--- src/rtl/button_pkg.sv ---
// Shared constants, width helper and per-channel event payload for the button conditioner.
package button_pkg;

    localparam int unsigned CHANNELS_MIN      = 1;
    localparam int unsigned CHANNELS_MAX      = 32;
    localparam int unsigned DELAY_MIN         = 1;
    localparam int unsigned REPEAT_START_MIN  = 1;
    localparam int unsigned REPEAT_PERIOD_MIN = 1;

    typedef struct packed {
        logic clean;
        logic rise;
        logic fall;
        logic press;
    } btn_evt_t;

    // Ceiling log2; clog2(1) == 0.
    function automatic int unsigned clog2(input int unsigned value);
        int unsigned w;
        w = 0;
        while ((64'd1 << w) < 64'(value)) begin
            w = w + 1;
        end
        return w;
    endfunction

endpackage

--- src/rtl/button_conditioner_if.sv ---
// Raw switch inputs and conditioned per-channel outputs of the button conditioner.
interface button_conditioner_if #(
    parameter int unsigned CHANNELS = 4
) ();

    logic [CHANNELS-1:0] noisy;
    logic [CHANNELS-1:0] repeat_en;
    logic [CHANNELS-1:0] clean;
    logic [CHANNELS-1:0] rise;
    logic [CHANNELS-1:0] fall;
    logic [CHANNELS-1:0] press;

    modport master (
        output noisy,
        output repeat_en,
        input  clean,
        input  rise,
        input  fall,
        input  press
    );

    modport slave (
        input  noisy,
        input  repeat_en,
        output clean,
        output rise,
        output fall,
        output press
    );

endinterface

--- src/rtl/debounce_channel.sv ---
// One channel: 2-flop synchroniser, stability-count debounce, edge pulses and auto-repeat.
module debounce_channel
    import button_pkg::*;
#(
    parameter int unsigned DELAY         = 400000,
    parameter int unsigned REPEAT_START  = 24500000,
    parameter int unsigned REPEAT_PERIOD = 4900000
) (
    input  logic     clk_i,
    input  logic     rst_i,
    input  logic     noisy_i,
    input  logic     repeat_en_i,
    output btn_evt_t evt_o
);

    localparam int unsigned CNT_W     = clog2(DELAY + 1);
    localparam int unsigned RMAX      = (REPEAT_START > REPEAT_PERIOD) ? REPEAT_START : REPEAT_PERIOD;
    localparam int unsigned RCNT_W    = (clog2(RMAX) > 0) ? clog2(RMAX) : 1;
    localparam logic [CNT_W-1:0]  CNT_MAX    = CNT_W'(DELAY);
    localparam logic [RCNT_W-1:0] RCNT_START = RCNT_W'(REPEAT_START - 1);
    localparam logic [RCNT_W-1:0] RCNT_PER   = RCNT_W'(REPEAT_PERIOD - 1);

    logic              s1_q, s2_q;
    logic              cand_q, cand_d;
    logic [CNT_W-1:0]  cnt_q, cnt_d;
    logic              clean_q, clean_d;
    logic              rise_q, rise_d;
    logic              fall_q, fall_d;
    logic              press_q, press_d;
    logic [RCNT_W-1:0] rcnt_q, rcnt_d;
    logic              first_q, first_d;
    logic              rep_ev;

    // Debounce: candidate must stay unchanged for DELAY counted cycles before clean follows.
    always_comb begin
        cand_d  = cand_q;
        cnt_d   = cnt_q;
        clean_d = clean_q;
        if (s2_q != cand_q) begin
            cand_d = s2_q;
            cnt_d  = '0;
        end else if (cnt_q < CNT_MAX) begin
            cnt_d = cnt_q + CNT_W'(1);
        end else begin
            clean_d = cand_q;
        end
    end

    // Auto-repeat timer; cleared on the rise edge because clean_q is still 0 there.
    always_comb begin
        rcnt_d  = rcnt_q;
        first_d = first_q;
        rep_ev  = 1'b0;
        if (!clean_q || !repeat_en_i) begin
            rcnt_d  = '0;
            first_d = 1'b1;
        end else if (first_q && (rcnt_q == RCNT_START)) begin
            rep_ev  = 1'b1;
            rcnt_d  = '0;
            first_d = 1'b0;
        end else if (!first_q && (rcnt_q == RCNT_PER)) begin
            rep_ev = 1'b1;
            rcnt_d = '0;
        end else begin
            rcnt_d = rcnt_q + RCNT_W'(1);
        end
    end

    // A repeat is dropped on the falling edge and never directly follows another press.
    always_comb begin
        rise_d  = clean_d & ~clean_q;
        fall_d  = ~clean_d & clean_q;
        press_d = rise_d | (rep_ev & clean_d & ~press_q);
    end

    always_ff @(posedge clk_i) begin
        if (rst_i) begin
            s1_q    <= 1'b0;
            s2_q    <= 1'b0;
            cand_q  <= 1'b0;
            cnt_q   <= '0;
            clean_q <= 1'b0;
            rise_q  <= 1'b0;
            fall_q  <= 1'b0;
            press_q <= 1'b0;
            rcnt_q  <= '0;
            first_q <= 1'b1;
        end else begin
            s1_q    <= noisy_i;
            s2_q    <= s1_q;
            cand_q  <= cand_d;
            cnt_q   <= cnt_d;
            clean_q <= clean_d;
            rise_q  <= rise_d;
            fall_q  <= fall_d;
            press_q <= press_d;
            rcnt_q  <= rcnt_d;
            first_q <= first_d;
        end
    end

    assign evt_o.clean = clean_q;
    assign evt_o.rise  = rise_q;
    assign evt_o.fall  = fall_q;
    assign evt_o.press = press_q;

endmodule

--- src/rtl/button_conditioner.sv ---
// Multi-channel button conditioner: one independent debounce_channel per input bit.
module button_conditioner
    import button_pkg::*;
#(
    parameter int unsigned CHANNELS      = 4,
    parameter int unsigned DELAY         = 400000,
    parameter int unsigned REPEAT_START  = 24500000,
    parameter int unsigned REPEAT_PERIOD = 4900000
) (
    input logic                  clock,
    input logic                  reset,
    button_conditioner_if.slave  bus
);

    if (CHANNELS < CHANNELS_MIN || CHANNELS > CHANNELS_MAX) begin : g_bad_channels
        $error("button_conditioner: CHANNELS out of range");
    end
    if (DELAY < DELAY_MIN) begin : g_bad_delay
        $error("button_conditioner: DELAY below minimum");
    end
    if (REPEAT_START < REPEAT_START_MIN) begin : g_bad_rstart
        $error("button_conditioner: REPEAT_START below minimum");
    end
    if (REPEAT_PERIOD < REPEAT_PERIOD_MIN) begin : g_bad_rperiod
        $error("button_conditioner: REPEAT_PERIOD below minimum");
    end

    btn_evt_t evt [CHANNELS];

    for (genvar ch = 0; ch < CHANNELS; ch++) begin : g_ch
        debounce_channel #(
            .DELAY         (DELAY),
            .REPEAT_START  (REPEAT_START),
            .REPEAT_PERIOD (REPEAT_PERIOD)
        ) u_channel (
            .clk_i       (clock),
            .rst_i       (reset),
            .noisy_i     (bus.noisy[ch]),
            .repeat_en_i (bus.repeat_en[ch]),
            .evt_o       (evt[ch])
        );

        assign bus.clean[ch] = evt[ch].clean;
        assign bus.rise[ch]  = evt[ch].rise;
        assign bus.fall[ch]  = evt[ch].fall;
        assign bus.press[ch] = evt[ch].press;
    end

endmodule

--- src/flat_wrapper.sv ---
// flat-port wrapper written by rule: the top's interface ports become plain ports
module button_conditioner_flat import button_pkg::*;
#(
    parameter int unsigned CHANNELS      = 4,
    parameter int unsigned DELAY         = 400000,
    parameter int unsigned REPEAT_START  = 24500000,
    parameter int unsigned REPEAT_PERIOD = 4900000
)
  (clock, reset, bus_noisy, bus_repeat_en, bus_clean, bus_rise, bus_fall, bus_press);
  button_conditioner_if #(.CHANNELS(CHANNELS)) bus_i ();
  input logic clock;
  input logic reset;
  input wire logic [$bits(bus_i.noisy)-1:0] bus_noisy;
  input wire logic [$bits(bus_i.repeat_en)-1:0] bus_repeat_en;
  output wire logic [$bits(bus_i.clean)-1:0] bus_clean;
  output wire logic [$bits(bus_i.rise)-1:0] bus_rise;
  output wire logic [$bits(bus_i.fall)-1:0] bus_fall;
  output wire logic [$bits(bus_i.press)-1:0] bus_press;
  assign bus_i.noisy = bus_noisy;
  assign bus_i.repeat_en = bus_repeat_en;
  assign bus_clean = bus_i.clean;
  assign bus_rise = bus_i.rise;
  assign bus_fall = bus_i.fall;
  assign bus_press = bus_i.press;
  button_conditioner #(.CHANNELS(CHANNELS), .DELAY(DELAY), .REPEAT_START(REPEAT_START), .REPEAT_PERIOD(REPEAT_PERIOD)) u_core (.clock(clock), .reset(reset), .bus(bus_i));
endmodule
--- config.mk ---
export PLATFORM = ihp-sg13g2
export DESIGN_NAME = button_conditioner_flat
export DESIGN_NICKNAME = d
export VERILOG_FILES = /design/src/rtl/button_pkg.sv /design/src/rtl/button_conditioner_if.sv /design/src/rtl/debounce_channel.sv /design/src/rtl/button_conditioner.sv /design/src/flat_wrapper.sv
export SDC_FILE = /design/constraint.sdc
export NUM_CORES = 1
export LEC_CHECK = 0
export BUFFER_PORTS_ARGS = -buffer_cell sg13g2_buf_4
export CAP_MARGIN = 20
export CORE_ASPECT_RATIO = 0.6
export CORE_MARGIN = 30
export CORE_UTILIZATION = 30
export CTS_BUF_LIST = sg13g2_buf_8
export CTS_CLUSTER_DIAMETER = 80
export CTS_CLUSTER_SIZE = 6
export DETAILED_ROUTE_END_ITERATION = 7
export GPL_ROUTABILITY_DRIVEN = 0
export HOLD_SLACK_MARGIN = 0.15
export PLACE_DENSITY = 0.42
export SLEW_MARGIN = 0
export SYNTH_ARGS = -nofsm -noshare
export SYNTH_HDL_FRONTEND = slang
export SYNTH_SLANG_ARGS = --single-unit
--- constraint.sdc ---
create_clock -name clock -period 2.8 [get_ports clock]
set_input_delay 0.42 -clock clock [delete_from_list [all_inputs] [get_ports clock]]
set_output_delay 0.42 -clock clock [all_outputs]
set_load 0.02 [all_outputs]
==> results of run 1 <==
[synth_stat cells, drive strengths merged, types with 17 or more instances]
cell | count | area [µm²]
nor4 | 35 | 457
inv | 39 | 212
nor2b | 25 | 227
xnor2 | 53 | 769
nand2 | 89 | 646
nand4 | 52 | 566
nor3 | 17 | 169
or3 | 34 | 432
and2 | 28 | 254
o21ai | 61 | 553
nand3 | 61 | 553
nor2 | 144 | 1080
buf | 95 | 940
xor2 | 58 | 842
dfrbpq | 208 | 10200
a21oi | 67 | 608
[stage by stage]
step / hold WS (ns) / instances / util / area, µm²
final: 0.257 / 1386 / 0.340 / 22100
after global placement: 0.248 / 1336 / 0.322 / 20900
after floorplan: 0.246 / 1370 / - / 21300
after detailed placement: 0.249 / 1336 / 0.322 / 20900
after CTS: 0.234 / 1386 / 0.340 / 22100
after global routing: 0.219 / 1386 / 0.340 / 22100
[sequential cells by signal (all words and copies together) (netlist names)]
signal	cells
u_core.g_ch.u_channel.fall_q	4
u_core.g_ch.u_channel.first_q	4
u_core.g_ch.u_channel.rise_q	4
u_core.g_ch.u_channel.s1_q	4
u_core.g_ch.u_channel.clean_q	4
u_core.g_ch.u_channel.s2_q	4
u_core.g_ch.u_channel.cnt_q	76
u_core.g_ch.u_channel.cand_q	4
u_core.g_ch.u_channel.press_q	4
u_core.g_ch.u_channel.rcnt_q	100
[how the worst max path moves through the flow]
stage | from | end
2_1_floorplan | u_core.g_ch[3].u_channel.rcnt_q[0] | u_core.g_ch[3].u_channel.rcnt_q[10]
6_report | u_core.g_ch[2].u_channel.rcnt_q[0] | u_core.g_ch[2].u_channel.rcnt_q[19]
5_1_grt | u_core.g_ch[0].u_channel.rcnt_q[0] | u_core.g_ch[0].u_channel.rcnt_q[11]
3_3_place_gp | u_core.g_ch[0].u_channel.rcnt_q[0] | u_core.g_ch[0].u_channel.rcnt_q[12]
3_5_place_dp | u_core.g_ch[3].u_channel.rcnt_q[0] | u_core.g_ch[3].u_channel.rcnt_q[10]
4_1_cts | u_core.g_ch[0].u_channel.rcnt_q[0] | u_core.g_ch[0].u_channel.rcnt_q[11]
[worst max-delay path, stage by stage, from the launching register on]
cell and delay [ns]:
dfrbpq_1 0.22, nand4_1 0.33, nor4_1 0.20, nand4_1 0.21, o21ai_1 0.33, buf_1 0.24, buf_1 0.18, nor2_1 0.07
[power by group]
group | switching [W] | internal [W] | total (W)
Clock | 0.000845 | 0.00129 | 0.00213
Sequential | 0.0000106 | 0.00403 | 0.00405
Combinational | 0.0000649 | 0.0000259 | 0.0000909
Total | 0.000921 | 0.00535 | 0.00627
[cells by family after synthesis]
logic type	count (synthesis)	share of synthesized area
mux	11	0.0101
compound gates	148	0.0707
buf+inv	134	0.0583
simple gates	550	0.263
other cells	1	0.000367
flops	208	0.516
xor+xnor	111	0.0816
[cell type report]
| cell class | instances | area share |
|---|---|---|
| Sequential cell | 208 | 0.461 |
| Multi-Input combinational cell | 820 | 0.380 |
| Tie cell | 208 | 0.0683 |
| Clock buffer | 49 | 0.0523 |
| Timing Repair Buffer | 61 | 0.0283 |
| Inverter | 39 | 0.00960 |
| Clock inverter | 1 | 0.000328 |
[routing by layer]
metal,GRT usage,vias to the layer above,part of all wire
Metal5,0,-,0
Metal4,0,0,0.0018
Metal3,0.0835,14,0.53
Metal2,0.0802,3378,0.46
Metal1,-,4366,-
==> results by group, run 1 <==
Status
  – Status: complete, no violations

Power and ir drop
  – Power per Cell Area: 284 nW/µm²
  – Max VDD drop: 0.00406 V
  – Overall power: 0.00627 W
  – LEAKAGE: 2750 nW

Critical path
  – Reg-to-reg slack, setup: 0.90 ns
  – Worst Path Required: 2.97 ns
  – Kind of critical path: flip-flop to flip-flop
  – Worst r2r src: u_core.g_ch[2].u_channel.rcnt_q[0]
  – Worst-path fanout max: 7
  – R2R depth: 7
  – Crit. End Element: flip-flop
  – R2R Path End: u_core.g_ch[2].u_channel.rcnt_q[19]
  – CP Launch Type: flip-flop
  – CP arrival: around 2.1 ns

Route
  – Routed vias: slightly below 8000
  – Total Routed Length: 30700 µm
  – DRC viols: 0
  – Wire length on Metal4: 56 µm
  – Metal3 wire length: between 15000 and 20000 µm
  – Drt via density: 5.60
  – Post-DRT Antenna Nets: 0
  – 1st-iter DRT viols: 260
  – Drt wl/cell: 22.1 µm
  – Metal2 wire length: about 14000 µm
  – Drt pass-1 iters: 4

Yosys
  – Yosys reg bits: around 210
  – Number of library cell types mapped by synthesis: 32
  – Post-Syn Area: 19800 µm²
  – Post-Syn Area per Cell: 17.0 µm²
  – Post-Syn Instances: 1163
  – Sequential-to-total area share from yosys stat: 0.516
  – Ys Warns: 1
  – Most used DFF post-synth: dfrbpq_1

Placement
  – Number of buffers added on ports: 25
  – Setup WS pre-CTS: 0.844 ns
  – HPWL after DPL: ~23000 µm

Global routing
  – Vias in the first global route: 8441
  – Pin count of the biggest net entering global routing: 9
  – GRT Util Overall: 0.0411
  – First-pass GRT wire length: 50800 µm
  – Initial antenna violation count: 0
  – Gr ovfl total: 0

Floorplan
  – Tap Count: 0
  – Die width: 391 µm
  – Core area: 65000 µm²
  – Initial Util: 0.304
  – Die Span Y: 259 µm
  – Num rows: 52
  – Die footprint: around 100000 µm²
  – Top Ports: 26

Hold path
  – Hold path cells: 1
  – Hold Crit Class: flip-flop to flip-flop
  – Worst Hold Path EP: u_core.g_ch[2].u_channel.s2_q
  – Hold Crit Start: u_core.g_ch[2].u_channel.s1_q

Clock tree
  – Clk Latency, worst-skew pair: 0.29 ns
  – Hold Buf Count CTS: 0
  – CTS Buf Count: 44
  – H-tree Lvls: 3
  – Root Buffer: buf_8
  – # clock sinks: 208
  – Clock-pin slew on the worst setup and hold paths: around 0.03 ns
  – CTS tree: built
  – Max clock buf depth: 3
  – Setup bufs post-CTS: 0
  – Post-CTS resize count: 0

Final layout
  – Commonest non-fill, non-tap cells in the layout: dfrbpq_1 (208), tiehi (208), nor2_1 (134), nand2_1 (89), a21oi_1 (67)
  – Share of layout cells above drive strength 1: 0.0685
  – Multi-input gate area: 8410 µm²
  – Area delta synth->final: 11.9%
  – Fillers: about 4200
  – Register area: 10200 µm²
  – Antenna cells: 0
  – Nets@finish: ~1400

STA
  – Post-layout min period: between 1.5 and 2 ns
  – Max Clock Skew: 0.00797 ns
  – Worst slew pin tran: 0.688 ns
  – Final Setup Violations: 0
  – Slew Viols, Final: 0
  – RSZ-0062 raised after global routing: false
  – Max-fanout violation count: 0
  – F_max: 0.525 GHz
  – Slew headroom: 0.725
  – Final setup margin: 0.897 ns
  – Final worst-path cycle share: 0.680
  – Final Hold Viols: 0
  – Setup TNS: 0 ns

Run
  – Max_cap viols: 0
Note: power is estimated with default switching activity, not from simulation.
==> inputs of run 2 (changes only) <==
==> constraint.sdc (replaced) <==
create_clock -name clock -period 1.8 [get_ports clock]
set_input_delay 0.27 -clock clock [delete_from_list [all_inputs] [get_ports clock]]
set_output_delay 0.27 -clock clock [all_outputs]
set_load 0.02 [all_outputs]
==> run 2 against run 1 <==
Compared with the run above:
- clock power grew 56%
- global-route usage barely moved
- largest power group unchanged
- critical path type unchanged
- critical path depth did not move
- routed wire length is essentially flat
- non-clock buffer count increased by 19
- flip-flop and latch count unchanged
==> results by group, run 2 (synthesis gave the netlist of run 1 again) <==
Clock tree
  – Clock-pin slew on the worst setup and hold paths: 0.03 ns (about the same)
  – Max clock buf depth: 3 (unchanged)
  – H-tree Lvls: 3 (unchanged)
  – Clk Latency, worst-skew pair: 0.29 ns (about the same)
  – # clock sinks: 208 (unchanged)
  – CTS Buf Count: 44 (unchanged)
  – CTS tree: built (unchanged)
  – Post-CTS resize count: 0 (unchanged)
  – Root Buffer: buf_8 (unchanged)

Critical path
  – CP Launch Point: u_core.g_ch[3].u_channel.rcnt_q[0] (was u_core.g_ch[2].u_channel.rcnt_q[0])
  – CP Launch Type: flip-flop (unchanged)
  – CP arrival: 1.83 ns (was 2.07 ns)
  – Crit. End Element: flip-flop (unchanged)
  – Kind of critical path: flip-flop to flip-flop (unchanged)
  – Worst-path fanout max: 8 (was 7)
  – Worst Path Required: 1.97 ns (was 2.97 ns)
  – Worst r2r src: u_core.g_ch[3].u_channel.rcnt_q[0] (was u_core.g_ch[2].u_channel.rcnt_q[0])

Final layout
  – Area delta synth->final: 13.1% (was 11.9%)
  – Max reg flops: 100 (unchanged)
  – Nets@finish: 1411 (was 1392)
  – Design area: 22300 µm² (was 22100 µm²)
  – Reg with most FFs: u_core.g_ch.u_channel.rcnt_q (unchanged)
  – Finished Core Util: 0.344 (was 0.340)
  – Share of layout cells above drive strength 1: 0.0697 (was 0.0685)
  – Largest regs: u_core.g_ch.u_channel.rcnt_q: 100 flops, u_core.g_ch.u_channel.cnt_q: 76 flops (unchanged)
  – Commonest non-fill, non-tap cells in the layout: dfrbpq_1 (208), tiehi (208), nor2_1 (134), nand2_1 (89), a21oi_1 (67) (unchanged)
  – Antenna cells: 0 (unchanged)

STA
  – F_max: 0.603 GHz (was 0.525 GHz)
  – Worst slew pin tran: 0.413 ns (was 0.688 ns)
  – RSZ-0062 raised after global routing: false (unchanged)
  – Final worst-path cycle share: 0.921 (was 0.680)
  – Post-layout min period: 1.66 ns (was 1.90 ns)
  – Final Hold Viols: 0 (unchanged)
  – Setup TNS: 0 ns (unchanged)
  – Slew Viols, Final: 0 (unchanged)
  – Slew headroom: 0.835 (was 0.725)
  – Final Setup Violations: 0 (unchanged)
  – Max Clock Skew: 0.00518 ns (was 0.00797 ns)
  – Max-fanout violation count: 0 (unchanged)

Floorplan
  – Die footprint: 101000 µm² (unchanged)
  – Die Span Y: 259 µm (unchanged)
  – Tap Count: 0 (unchanged)
  – Num rows: 52 (unchanged)
  – Initial Util: 0.304 (unchanged)
  – Top Ports: 26 (unchanged)
  – Die width: 391 µm (unchanged)
  – Core area: 65000 µm² (unchanged)

Route
  – Drt via density: 5.51 (was 5.60)
  – DRC viols: 0 (unchanged)
  – Drt wl/cell: 21.8 µm (was 22.1 µm)
  – Routed vias: 7743 (was 7758)
  – 1st-iter DRT viols: 203 (was 260)
  – Total Routed Length: 30700 µm (about the same)
  – Post-DRT Antenna Nets: 0 (unchanged)
  – Drt pass-1 iters: 4 (unchanged)

Power and ir drop
  – LEAKAGE: 2740 nW (was 2750 nW)
  – Max VDD drop: 0.00545 V (was 0.00406 V)
  – Power per Cell Area: 437 nW/µm² (was 284 nW/µm²)
  – Overall power: 0.00977 W (was 0.00627 W)

Run
  – Max_cap viols: 0 (unchanged)

Global routing
  – Pin count of the biggest net entering global routing: 9 (unchanged)
  – Vias in the first global route: 8489 (was 8441)
  – GRT Util Overall: 0.0408 (was 0.0411)
  – First-pass GRT wire length: 50000 µm (was 50800 µm)
  – Gr ovfl total: 0 (unchanged)
  – Initial antenna violation count: 0 (unchanged)

Placement
  – Number of buffers added on ports: 25 (unchanged)
  – HPWL after DPL: 22500 µm (was 22600 µm)
  – Post-DP Area: 21000 µm² (was 20900 µm²)

Hold path
  – Hold Crit Start: bus_repeat_en[2] (was u_core.g_ch[2].u_channel.s1_q)
  – Hold Crit Class: input pin to flip-flop (was flip-flop to flip-flop)

Status
  – Status: complete, no violations (unchanged)
run 2: layout make-up:
cell class	instances	area, µm²
inverter	39	212
timing repair buffer	80	851
tie	208	1510
clock buffer	49	1160
multi-input combinational	820	8410
clock inverter	2	10.9
fill	4218	42700
sequential	208	10200
run 2: metrics by stage:
stage	cells	setup WS, ns	hold WS (ns)
after floorplan	1370	0.567	0.246
after global placement	1347	0.0719	0.249
after detailed placement	1347	0.0645	0.251
after CTS	1405	0.0546	0.176
after global routing	1406	0.0121	0.164
final	1406	0.143	0.213
run 2: metal layers:
metal | up-vias | global-route usage | wire, µm
Metal5 | - | 0 | 0
Metal4 | 0 | 0 | 64
Metal3 | 18 | 0.0817 | 16400
Metal2 | 3330 | 0.0807 | 14300
Metal1 | 4395 | - | -
run 2: repair_timing:
item / CTS / global route
setup endpoints to repair: 0 / 25
hold endpoints to repair: 6 / 0
setup buffers: 0 / 1
hold buffers: 7 / 0
run 2: where the power goes:
| group | internal (W) | switching [W] |
|---|---|---|
| sequential | 0.00628 | 0.0000162 |
| clock | 0.00200 | 0.00132 |
| combinational | 0.0000518 | 0.000102 |
run 2: worst paths after layout:
path                                         to  slack [ns]  depth (start not counted)
max          u_core.g_ch[3].u_channel.rcnt_q[2]        0.14                          7
min            u_core.g_ch[2].u_channel.first_q        0.21                          3
max reg2reg  u_core.g_ch[3].u_channel.rcnt_q[2]        0.14                          7
min reg2reg       u_core.g_ch[2].u_channel.s2_q        0.26                          1
run 2: worst max-delay path, cell delays in order (launching register included):
cell	delay, ns
dfrbpq_1	0.23
nand4_1	0.28
nor4_2	0.19
nand4_1	0.30
o21ai_1	0.15
buf_2	0.13
buf_1	0.18
nor2_1	0.07
